$ cat src/rtl/spi_loader_pkg.sv
// Shared types and constants for the SPI register loader.
// Latency: n/a (declarations only).
// Backpressure: n/a.
package spi_loader_pkg;

    typedef enum logic [1:0] {
        IDLE   = 2'd0,
        SHIFT  = 2'd1,
        COMMIT = 2'd2
    } state_t;

    localparam int DATA_W_DEFAULT = 8;
    localparam int BITS_W         = $clog2(DATA_W_DEFAULT);

endpackage

$ cat src/rtl/sync_edge.sv
// Multi-flop synchronizer for one asynchronous input, followed by a one-flop edge detector.
// Latency: level_o follows d_i after STAGES cycles; rise_o/fall_o are combinational on level_o.
// Backpressure: none; free-running sampler.
// Ports: clk, rst (async, active-high), d_i (async input),
//        level_o (synced level), rise_o / fall_o (one-cycle edge strobes).
module sync_edge #(
    parameter int   STAGES    = 2,
    parameter logic RESET_VAL = 1'b0
) (
    input  logic clk,
    input  logic rst,
    input  logic d_i,
    output logic level_o,
    output logic rise_o,
    output logic fall_o
);

    logic [STAGES-1:0] sync_q;
    logic              prev_q;

    // All flops clear to the line's idle level so that releasing reset
    // never manufactures an edge by itself.
    always_ff @(posedge clk or posedge rst) begin
        if (rst) begin
            sync_q <= {STAGES{RESET_VAL}};
            prev_q <= RESET_VAL;
        end else begin
            sync_q <= {sync_q[STAGES-2:0], d_i};
            prev_q <= sync_q[STAGES-1];
        end
    end

    assign level_o = sync_q[STAGES-1];
    assign rise_o  = level_o & ~prev_q;
    assign fall_o  = ~level_o & prev_q;

endmodule

$ cat src/rtl/spi_reg_loader.sv
// SPI mode-0 slave that assembles MSB-first bytes and writes them to the storage register.
// Latency: we rises SYNC_STAGES+1 clk cycles after the 8th sclk high is first sampled.
// Backpressure: none; the master paces everything, clk must be >= 4x sclk.
// Ports: clk, rst (async, active-high); sclk, cs_n, mosi (async SPI inputs), miso (0 when idle);
//        rdata_in (register read-back), we/wdata (write strobe and byte), busy, frame_err.
import spi_loader_pkg::*;

module spi_reg_loader #(
    parameter int DATA_W      = DATA_W_DEFAULT,
    parameter int SYNC_STAGES = 2
) (
    input  logic              clk,
    input  logic              rst,
    input  logic              sclk,
    input  logic              cs_n,
    input  logic              mosi,
    output logic              miso,
    input  logic [DATA_W-1:0] rdata_in,
    output logic              we,
    output logic [DATA_W-1:0] wdata,
    output logic              busy,
    output logic              frame_err
);

    localparam int              CNT_W    = (DATA_W > 1) ? $clog2(DATA_W) : 1;
    localparam logic [CNT_W-1:0] LAST_BIT = CNT_W'(DATA_W - 1);

    logic sclk_rise, sclk_fall, sclk_lvl_unused;
    logic cs_rise, cs_fall, cs_lvl;
    logic mosi_lvl, mosi_rise_unused, mosi_fall_unused;

    sync_edge #(.STAGES(SYNC_STAGES), .RESET_VAL(1'b0)) u_sclk_sync (
        .clk(clk), .rst(rst), .d_i(sclk),
        .level_o(sclk_lvl_unused), .rise_o(sclk_rise), .fall_o(sclk_fall)
    );

    sync_edge #(.STAGES(SYNC_STAGES), .RESET_VAL(1'b1)) u_cs_sync (
        .clk(clk), .rst(rst), .d_i(cs_n),
        .level_o(cs_lvl), .rise_o(cs_rise), .fall_o(cs_fall)
    );

    sync_edge #(.STAGES(SYNC_STAGES), .RESET_VAL(1'b0)) u_mosi_sync (
        .clk(clk), .rst(rst), .d_i(mosi),
        .level_o(mosi_lvl), .rise_o(mosi_rise_unused), .fall_o(mosi_fall_unused)
    );

    state_t             state_q, state_d;
    logic [CNT_W-1:0]   cnt_q, cnt_d;
    logic [DATA_W-1:0]  rx_q, rx_d;
    logic [DATA_W-1:0]  tx_q, tx_d;
    logic               reload_q, reload_d;
    logic               mosi_al_q;
    logic               we_q, we_d;
    logic [DATA_W-1:0]  wdata_q, wdata_d;
    logic               busy_q, busy_d;
    logic               miso_q, miso_d;
    logic               err_q, err_d;

    always_comb begin
        state_d  = state_q;
        cnt_d    = cnt_q;
        rx_d     = rx_q;
        tx_d     = tx_q;
        reload_d = reload_q;
        we_d     = 1'b0;
        wdata_d  = wdata_q;
        busy_d   = (state_q != IDLE);
        miso_d   = 1'b0;
        err_d    = 1'b0;

        case (state_q)
            IDLE: begin
                cnt_d    = '0;
                reload_d = 1'b0;
                if (cs_fall) begin
                    tx_d    = rdata_in;
                    state_d = SHIFT;
                end
            end

            SHIFT: begin
                miso_d = tx_q[DATA_W-1];
                // First falling edge after a commit presents the freshly
                // written register value instead of continuing the old byte.
                if (sclk_fall) begin
                    tx_d     = reload_q ? rdata_in : {tx_q[DATA_W-2:0], 1'b0};
                    reload_d = 1'b0;
                end
                if (sclk_rise) begin
                    rx_d  = {rx_q[DATA_W-2:0], mosi_al_q};
                    cnt_d = (cnt_q == LAST_BIT) ? '0 : cnt_q + 1'b1;
                end
                // A completing bit wins over a simultaneous deselect.
                if (sclk_rise && (cnt_q == LAST_BIT)) begin
                    state_d = COMMIT;
                end else if (cs_rise) begin
                    err_d   = (cnt_q != '0);
                    cnt_d   = '0;
                    state_d = IDLE;
                end
            end

            COMMIT: begin
                miso_d   = cs_lvl ? 1'b0 : tx_q[DATA_W-1];
                we_d     = 1'b1;
                wdata_d  = rx_q;
                reload_d = 1'b1;
                state_d  = cs_lvl ? IDLE : SHIFT;
            end

            default: state_d = IDLE;
        endcase
    end

    always_ff @(posedge clk or posedge rst) begin
        if (rst) begin
            state_q   <= IDLE;
            cnt_q     <= '0;
            rx_q      <= '0;
            tx_q      <= '0;
            reload_q  <= 1'b0;
            mosi_al_q <= 1'b0;
            we_q      <= 1'b0;
            wdata_q   <= '0;
            busy_q    <= 1'b0;
            miso_q    <= 1'b0;
            err_q     <= 1'b0;
        end else begin
            state_q   <= state_d;
            cnt_q     <= cnt_d;
            rx_q      <= rx_d;
            tx_q      <= tx_d;
            reload_q  <= reload_d;
            mosi_al_q <= mosi_lvl;
            we_q      <= we_d;
            wdata_q   <= wdata_d;
            busy_q    <= busy_d;
            miso_q    <= miso_d;
            err_q     <= err_d;
        end
    end

    assign we        = we_q;
    assign wdata     = wdata_q;
    assign busy      = busy_q;
    assign miso      = miso_q;
    assign frame_err = err_q;

endmodule

$ cat config.mk
export PLATFORM = asap7
export DESIGN_NAME = spi_reg_loader
export DESIGN_NICKNAME = d
export VERILOG_FILES = /design/src/rtl/spi_loader_pkg.sv /design/src/rtl/sync_edge.sv /design/src/rtl/spi_reg_loader.sv
export SDC_FILE = /design/constraint.sdc
export NUM_CORES = 1
export LEC_CHECK = 0
export BUFFER_PORTS_ARGS = -buffer_cell BUFx2_ASAP7_75t_R
export CAP_MARGIN = 20
export CORE_UTILIZATION = 50
export CORNER = WC
export DETAILED_ROUTE_END_ITERATION = 10
export PLACE_DENSITY = 0.69
export REMOVE_ABC_BUFFERS = 1
export SYNTH_ARGS = -nofsm -noshare
export SYNTH_HDL_FRONTEND = slang
export SYNTH_SLANG_ARGS = --single-unit
$ cat constraint.sdc
# times in ps, capacitances in fF
create_clock -name clk -period 513 [get_ports clk]
set_input_delay 0 -clock clk [delete_from_list [all_inputs] [get_ports clk]]
set_output_delay 0 -clock clk [all_outputs]
set_load 2 [all_outputs]
# Word level (Yosys, flattened, before mapping)
# Cells that the tools add are included.
# totals
reg_bits,43
latch_bits,0
ram_bits,0
mem_bits_ro,0
wordCells,63
n_memories,0
# op_classes
addsub,1
mul,0
div_mod_pow,0
magnitude_cmp,0
eq_ne,6
shift,0
n_mux,22
bitwise_logic,8
reduce_logical,10
# ops
operator,count
$mux W8,3
$pmux W8 S2,1
$mux W3,4
$mux W1,7
$mux W2,3
$pmux W2 S3,1
$pmux W3 S2,1
$reduce_and A2 Y1,3
$reduce_bool A3 Y1,2
$and A1 B1 Y1,4
$ne A2 B2 Y1 const B,2
$not A1 Y1,4
$reduce_bool A2 Y1,2
$add A3 B1 Y3 const B,1
$eq A3 B3 Y1 const B,1
$ne A3 B3 Y1 const B,1
$pmux W1 S3,1
$reduce_and A3 Y1,1
$eq A2 B1 Y1 const B,1
$eq A2 B2 Y1 const B,1
$logic_not A2 Y1,1
$pmux W1 S2,1
$logic_and A1 B1 Y1,1

# Longest topological paths before layout
# Gate-level depths: netlist (run 1).
# depth
depth_word,6
depth_mapped,6
ltp_nobuf,4

# Hierarchy
# From an unflattened synthesis (run 1), not the netlist that was laid out.
# unflattened
hier_cells,179
area_unflattened_um2,29.291
# modules_own_cells
mod,n_inst,cells_per_inst,area_per_inst_um2,seq_area_each_um2
spi_reg_loader,1,152,24.349,13.268
sync_edge,3,9,1.648,1.137

# Least setup slack after synthesis (run 1)
# Ideal clock, no wire load.
# synth_path
path_kind,register to register
startpoint,register state_q[1]
endpoint,register tx_q[0]
setup_ps,34.5
t_arrival_ps,286.8
required_ps,478.5
slack_ps,191.7
path_stages_with_launch,6
n_path_buf,2
path_cell_list,DFFASRHQNx1 -> INVx2 -> BUFx6f -> BUFx4f -> AOI21x1 -> OA21x2
# synth_between
elab_chain_cells,3
elab_cells_between_ends,7
classes_between,eq/ne: 3; mux: 1; reduce/logical: 3
# synth_lines
element,line_no,source
"start, declared",spi_reg_loader.sv:47,"state_t state_q, state_d;"
"start signal, assigned",spi_reg_loader.sv:129,state_q <= state_d;
$eq A2 B1 Y1 or $logic_not A2 Y1 (tied branches),spi_reg_loader.sv:71,case (state_q)
$ne A2 B2 Y1 (no source line) or $reduce_bool A2 Y1 (tied branches),--,
$reduce_and A3 Y1 (no source line),--,
"end signal, assigned",spi_reg_loader.sv:132,tx_q <= tx_d;
"end, declared",spi_reg_loader.sv:50,"logic [DATA_W-1:0] tx_q, tx_d;"
# Parallel ways exist; a longest one is shown, timed or not.
# A chain may end at the register's enable or synchronous reset.

# Worst setup path in the final report (run 1)
# layout_path
startpoint,register state_q[0]
endpoint,register tx_q[0]
# Same word-level chain as after synthesis.

==> flow_summary.ini, run 1 <==
[run_status]
outcome = finished, final reports clean

[global_route]
grt.m4_usage_pct = 2.19
use_m2_pct = 13.5
grt_max_degree = 28
grt_pass1_vias = 1765
busiest_layer = M2
globalRouteTotalUtil_pct = 6.18
grt_overflow_total = 0
grt_util_m3_pct = 11.7
grt_pass1_wl_um = 766

[routing]
drtPass1Iterations = 4
wl_m4_um = 33
wl_per_cell_um = 1.37
vias_per_cell = 5.74
drc = 0
drt_iter0_drc = 23
drtAntennaViolNets = 0
wirelength_um = 447
dr_wl_m3_um = 215
wl_m2_um = 174
vias = 1877

[worst_setup_path]
r2r_start = state_q[0]
r2r_end = tx_q[0]
crit_type = flop to flop
cp_cell_sequence = BUFx2 -> OR3x2 -> AOI21x1 -> OA21x2
cp-start-kind = flop
critical-path-top-delay-family = flip-flops
slowest_stage = DFFASRHQNx1
slowest_delay_ps = 109
r2r_cells = 4
arrival_ps = 434
crit_path_end_kind = flop
cp_max_fo = 13
cp.required_ps = 565
path_buf_inv = 1
r2r_slack_ps = 131

[yosys]
ys_warn_count = 1
ys_seq_elements = 43
synth_cell_type_count = 33
yosysSeqAreaShare_pct = 54.6
syn_inst = 180
avgSynthCellArea_um2 = 0.166
syn-cell-area_um2 = 29.8

[job]
maxCapViolCount = 0

[floorplanning]
fp.dieW_um = 9.72
core-area_um2 = 58.0
die_area_um2 = 94.6
die_h_um = 9.72
io_pins = 25
initial_core_util_pct = 51.5
rows = 28

[sta]
slew_headroom_pct = 41.5
finalSetupViolCount = 0
finalMaxSlewViolations = 0
finalCriticalPeriod_ps = 382
rsz0062_at_grt = false
final_hold_viol_count = 0
fmax_ghz = 2.62
skew_ps = 8.32
worstMarginPinSlew_ps = 187
setup_tns_ps = 0
period_share_pct = 74.4

[final_layout]
fin_area_um2 = 36.4
areaGrowthSynthToFinish_pct = 22.1
antenna_cells = 0
final_cell_mix = 56 x BUFx2, 43 x DFFASRHQNx1, 43 x TIEHIx1
drive_gt1_share_pct = 40.2
final_common_cell = BUFx2
final_nets = 284
utilization_pct = 62.8

[clocking]
hold_buffers = 22
post-cts-setup-buffer-count = 0
clock_latency_ps = 80
cts_tree = built
postCtsResizedCells = 0
root_buffer = BUFx2
clk_pin_slew_ps = 57
cts-buffers-inserted = 5
clock-sinks = 43
cts_max_level = 2
ctsLongestPathBuffers = 2

[power]
finalPower_uw = 175
power.leakage_nw = 334
irDropWorstVdd_mv = 1.10
pwr_density_cell_mw_per_mm2 = 4810

[placed_design]
placed_area_um2 = 34.2
post-dp-hpwl_um = 315
globalplace.congestion = 0.550
port_buffers = 24

[worst_hold_path]
min_path_type = input port to asynchronous set/reset pin
## final cells by class
class	instances	area (um^2)
Fill cell	319	21.5
Sequential cell	43	16.3
Multi-Input combinational cell	92	10.7
Timing Repair Buffer	50	3.65
Tie cell	43	1.88
Inverter	36	1.72
Tap cell	56	1.63
Clock buffer	6	0.437
Clock inverter	1	0.0729
## registers in the layout, summed over array words and instances, names as in the netlist, 2 cells and up
| name | flops |
|---|---|
| cnt_q | 3 |
| rx_q | 8 |
| state_q | 2 |
| tx_q | 8 |
| u_cs_sync.sync_q | 2 |
| u_mosi_sync.sync_q | 2 |
| u_sclk_sync.sync_q | 2 |
| wdata | 8 |
## cell usage after synthesis
| cell | instances | area, um^2 |
|---|---|---|
| AOI22x1 | 1 | 0.146 |
| OR4x1 | 7 | 0.714 |
| BUFx3 | 3 | 0.262 |
| DFFASRHQNx1 | 43 | 16.3 |
| OR5x1 | 1 | 0.117 |
| INVx4 | 1 | 0.0875 |
| BUFx12f | 1 | 0.262 |
| BUFx6f | 2 | 0.292 |
| AO221x1 | 4 | 0.583 |
| AO31x2 | 7 | 1.63 |
| OR3x1 | 3 | 0.262 |
| NAND2x1 | 10 | 0.875 |
| AND4x2 | 1 | 0.117 |
| TIEHIx1 | 1 | 0.0437 |
| OR3x2 | 2 | 0.204 |
| AND5x1 | 1 | 0.117 |
| AND4x1 | 1 | 0.102 |
| AO22x1 | 1 | 0.131 |
| XNOR2x2 | 1 | 0.160 |
| AOI21x1 | 11 | 1.28 |
| INVx2 | 2 | 0.117 |
| AND2x4 | 1 | 0.146 |
| AO221x2 | 4 | 0.642 |
| NAND2x2 | 1 | 0.146 |
| OA21x2 | 16 | 1.63 |
| AO32x1 | 1 | 0.117 |
| AO21x1 | 4 | 0.350 |
| INVx3 | 2 | 0.146 |
| OA211x2 | 1 | 0.117 |
| AND2x2 | 12 | 1.05 |
| AND3x1 | 1 | 0.0875 |
| BUFx4f | 2 | 0.233 |
| INVx1 | 31 | 1.36 |
## routing by layer
layer  vias to the layer above  share of wire [%]
M1                         740                  -
M2                        1029                 39
M3                          83                 48
M4                          25                7.4
M5                           0                5.1
M6                           0                  0
M7                           -                  0
## worst max path at each step
stage               cells past startpoint      end        from  slack, ps
global route                            4  tx_q[0]  state_q[0]        120
global placement                        4  tx_q[1]  state_q[0]        146
detailed placement                      4  tx_q[4]  state_q[0]        143
floorplan                               4     miso  state_q[1]        100
CTS                                     4  tx_q[4]  state_q[0]        131
finish                                  4  tx_q[0]  state_q[0]        131
## power breakdown
part           internal (mW)  total, mW  switching (mW)
clock                0.00998     0.0329          0.0229
sequential            0.0841     0.0960          0.0117
combinational         0.0239     0.0464          0.0223
total                  0.118      0.175          0.0569
## cells by family after synthesis
family                    count (synthesis)  synth area share [%]
AOI/OAI and AO/OA                        50                  22.2
xor gates and xnor gates                  1                 0.538
buffers and inverters                    44                  9.24
DFF                                      43                  54.6
other                                     1                 0.147
and+or+nand+nor                          41                  13.2
## worst reg2reg max path, delay by kind of cell (launching register included)
kind            cells  stage delay, ps
flops               1             109
simple gates        1              80
buf+inv             1              62
compound gates      2             104
## per-stage QoR
stage | instances | hold WS (ps) | setup slack (ps)
2_1_floorplan | 214 | -18.9 | 100
3_3_place_gp | 297 | 6.80 | 146
3_5_place_dp | 297 | 6.90 | 143
4_1_cts | 326 | 2.17 | 131
5_1_grt | 327 | 4.34 | 120
6_report | 327 | 6.22 | 131
No activity file was read; power rests on OpenSTA's default activity.
==> run 2, diff against run 1 <==
- clock period: 513 -> 360 ps (I/O delays scaled with it)
==> flow_summary.ini, run 2 (synthesis gave the netlist of run 1 again) <==
[sta]
fmax_ghz = 2.87
skew_ps = 9.00
finalSetupViolCount = 0
finalMaxSlewViolations = 0
rsz0062_at_grt = false
holdWs_ps = 11.2
period_share_pct = 96.8
final_hold_viol_count = 0
worstMarginPinSlew_ps = 117
slew_headroom_pct = 63.4
finalCriticalPeriod_ps = 348

[worst_hold_path]
min_path_type = input port to flop
min-delay-start = rdata_in[3]

[worst_setup_path]
cp-start-kind = flop
cp.required_ps = 416
slowest_delay_ps = 105
crit_start = state_q[1]
slowest_stage = DFFASRHQNx1
crit_path_end_kind = flop
arrival_ps = 404
cp_max_fo = 13
crit_type = flop to flop
cp_cell_sequence = BUFx2 -> OA211x2 -> AND4x1 -> AO21x1
r2r_start = state_q[1]

[placed_design]
globalplace.congestion = 0.533
placed_area_um2 = 34.7
port_buffers = 24
post-dp-hpwl_um = 349

[routing]
drc = 0
vias_per_cell = 5.77
wl_per_cell_um = 1.45
drtAntennaViolNets = 0
drtPass1Iterations = 4
vias = 1945
drt_iter0_drc = 31
wirelength_um = 488

[power]
power.leakage_nw = 349
pwr_density_cell_mw_per_mm2 = 7070
irDropWorstVdd_mv = 1.99
finalPower_uw = 264

[final_layout]
fillers = 314
areaGrowthSynthToFinish_pct = 25.2
drive_gt1_share_pct = 42.3
final_nets = 293
antenna_cells = 0
final_common_cell = BUFx2
fin_area_um2 = 37.4
final_cell_mix = 63 x BUFx2, 43 x DFFASRHQNx1, 43 x TIEHIx1

[clocking]
root_buffer = BUFx2
cts-buffers-inserted = 5
clk_pin_slew_ps = 61
ctsLongestPathBuffers = 2
clock-sinks = 43
postCtsResizedCells = 0
clock_latency_ps = 82
cts_tree = built
cts_max_level = 2

[global_route]
grt_pass1_wl_um = 790
globalRouteTotalUtil_pct = 6.54
grt_overflow_total = 0
grt_max_degree = 23
grt_pass1_vias = 1844

[floorplanning]
core-area_um2 = 58.0
fp.dieW_um = 9.72
io_pins = 25
die_area_um2 = 94.6
rows = 28
die_h_um = 9.72
initial_core_util_pct = 51.5

[run_status]
outcome = finished, final reports clean

[job]
maxCapViolCount = 0
==> run 2: metrics by stage <==
| step | TNS, ps | worst slack [ps] | instances | util, % |
|---|---|---|---|---|
| global route | 0 | 3.07 | 337 | 64.4 |
| finish | 0 | 11.6 | 337 | 64.4 |
| global placement | 0 | 32.7 | 303 | 59.9 |
| CTS | 0 | 13.1 | 337 | 64.4 |
| detailed placement | 0 | 22.9 | 303 | 59.9 |
| floorplan | -932 | -53.0 | 214 | - |
==> run 2: final cells by class <==
class                      count  area (um^2)  share of cell area (%)
timing repair buffer          59         4.36                    11.7
inverter                      36         1.72                    4.61
tap                           56         1.63                    4.37
tie                           43         1.88                    5.04
sequential                    43         16.3                    43.6
multi-input combinational     92         10.7                    28.7
clock inverter                 1       0.0875                   0.234
clock buffer                   7        0.642                    1.72
==> run 2: critical path: cells and delay by family (launching register included) <==
family                 cells  cell delay (ps)
AOI/OAI and AO/OA          2               91
buffers and inverters      1               74
DFF                        1              105
and+or+nand+nor            1               50
==> run 2: where the power goes <==
part           internal [mW]  switching (mW)  total [mW]
logic                 0.0362          0.0336      0.0700
clock network         0.0236          0.0350      0.0586
registers              0.120          0.0156       0.136
==> run 2: path summary, 6_finish.rpt <==
kind	endpoint	slack (ps)	cells past startpoint
setup / recovery	cnt_q[1]	12	4
hold / removal	tx_q[3]	11	5
setup reg to reg	cnt_q[1]	12	4
hold reg to reg	u_cs_sync.sync_q[1]	68	1
max in group asynchronous	rx_q[0]	219	7
min in group asynchronous	u_cs_sync.sync_q[0]	27	6
==> run 2: routing by layer <==
metal	vias up	GRT usage (%)	routed length [um]
M7	-	0	0
M6	0	0	0
M5	0	2.95	26
M4	32	2.15	36
M3	102	14.0	249
M2	1052	12.7	175
M1	759	-	-
==> run 2: repair_timing <==
| item | 4_1_cts | 5_1_grt |
|---|---|---|
| endpoints found under the hold margin | 31 | 0 |
| setup buffers | 0 | 0 |
| hold buffers | 26 | 0 |
==> run 3, diff against run 2 <==
- SYNTH_HIERARCHICAL: not set -> 1
- SYNTH_MINIMUM_KEEP_SIZE: not set -> 0
- TNS_END_PERCENT: not set -> 30
==> flow_summary.ini, run 3 <==
[power]
finalPower_uw = 271
irDropWorstVdd_mv = 2.12
pwr_density_cell_mw_per_mm2 = 7310
power.leakage_nw = 362

[global_route]
grt_pass1_vias = 1844
grt_overflow_total = 0
grt_pass1_wl_um = 764
grt_max_degree = 36
globalRouteTotalUtil_pct = 6.68

[floorplanning]
core-area_um2 = 54.7
rows = 27
die_h_um = 9.57
die_area_um2 = 91.5
fp.dieW_um = 9.57
initial_core_util_pct = 52.3
io_pins = 25

[sta]
final_hold_viol_count = 0
setup_tns_ps = 0
finalCriticalPeriod_ps = 347
holdWs_ps = 13.0
period_share_pct = 96.4
slew_headroom_pct = 27.1
finalMaxSlewViolations = 0
worstMarginPinSlew_ps = 233
setup_slack_ps = 13.0
finalSetupViolCount = 0
skew_ps = 9.92
rsz0062_at_grt = false
fmax_ghz = 2.88

[clocking]
cts_max_level = 2
cts-buffers-inserted = 5
root_buffer = BUFx2
cts_tree = built
ctsLongestPathBuffers = 2
clock-sinks = 43
clock_latency_ps = 83
postCtsResizedCells = 0
clk_pin_slew_ps = 59

[worst_hold_path]
min_path_type = input port to flop

[final_layout]
drive_gt1_share_pct = 43.6
final_cell_mix = 71 x BUFx2, 43 x DFFASRHQNx1, 43 x TIEHIx1
final_cells = 341
final_nets = 299
final_common_cell = BUFx2
fillers = 311
multiInputGateArea_um2 = 9.71
antenna_cells = 0
final-seq-area_um2 = 16.3
areaGrowthSynthToFinish_pct = 29.6

[yosys]
avgSynthCellArea_um2 = 0.163
syn-cell-area_um2 = 28.6
syn_inst = 176
ys_warn_count = 35

[worst_setup_path]
arrival_ps = 409
slowest_stage = DFFASRHQNx1
cp-start-kind = flop
cp_max_fo = 4
r2r_slack_ps = 13
crit_path_end_kind = flop
cp.required_ps = 422
crit_type = flop to flop
slowest_delay_ps = 110
cp_cell_sequence = INVx4 -> AND2x4 -> NOR2x1 -> AND2x2 -> AND5x1 -> AO21x2

[routing]
drtPass1Iterations = 3
drtAntennaViolNets = 0
wirelength_um = 445
wl_m2_um = 171
drc = 0
vias_per_cell = 5.46
drt_iter0_drc = 32
dr_wl_m3_um = 227
wl_per_cell_um = 1.30
vias = 1863
wl_m4_um = 30

[placed_design]
post-dp-hpwl_um = 297
preCtsSetupSlack_ps = 14.0
port_buffers = 24
globalplace.congestion = 0.527
place_inst = 292

[job]
maxCapViolCount = 0

[run_status]
outcome = finished, final reports clean
[run 3: cell count changes in the layout (fill, tap and decap cells not counted), sizes merged, moves of 5 or more]
cell | previous run | this run
NOR2 | 0 | 5
AOI21 | 11 | 16
AO221 | 8 | 1
BUF | 66 | 76
OR4 | 7 | 0
AO31 | 7 | 0
AOI22 | 1 | 7
[run 3: area by class of cell]
cell class | count | share of cell area [%]
clock buffers | 6 | 1.45
clock inverters | 2 | 0.511
inverters | 32 | 4.40
multi-input cells | 91 | 26.2
flip-flops and latches | 43 | 43.9
well taps | 54 | 4.24
tie cells | 43 | 5.07
repair buffers | 70 | 14.2
[run 3: final timing paths]
kind                       cells after the start                   from                     to
setup / recovery                               6    u_cs_sync/sync_q[1]               cnt_q[2]
hold / removal                                 5                   cs_n    u_cs_sync/sync_q[0]
setup reg to reg                               6    u_cs_sync/sync_q[1]               cnt_q[2]
hold reg to reg                                1  u_sclk_sync/sync_q[0]  u_sclk_sync/sync_q[1]
max in group asynchronous                      5                    rst                tx_q[6]
min in group asynchronous                      6                    rst  u_sclk_sync/sync_q[0]
[run 3: metrics by stage]
step / utilization, % / cell area (um^2)
2_1_floorplan: - / 29.5
3_3_place_gp: 60.9 / 33.3
3_5_place_dp: 60.9 / 33.3
4_1_cts: 67.5 / 37.0
5_1_grt: 67.8 / 37.1
6_report: 67.8 / 37.1
[run 3: timing repair]
| item | in CTS | in global routing |
|---|---|---|
| hold buffers | 40 | 0 |
| endpoints found under the hold margin | 54 | 0 |
| setup buffers | 0 | 1 |
| endpoints found under the setup margin | 0 | 7 |
[run 3: worst max-delay path, delay by kind of cell (launching register included)]
kind | cells | cell delay (ps)
simple gates | 4 | 167
flops | 1 | 110
compound gates | 1 | 27
buf+inv | 1 | 23
[run 3: power breakdown]
part	internal [mW]	switching (mW)
registers	0.123	0.0201
clock network	0.0213	0.0364
logic	0.0360	0.0347
total	0.180	0.0911
[run 3: layer usage]
layer | GRT usage (%) | share of wire [%]
M6 | 0 | 0
M5 | 2.35 | 3.6
M2 | 13.9 | 38
M7 | 0 | 0
M4 | 2.30 | 6.7
M3 | 14.0 | 51
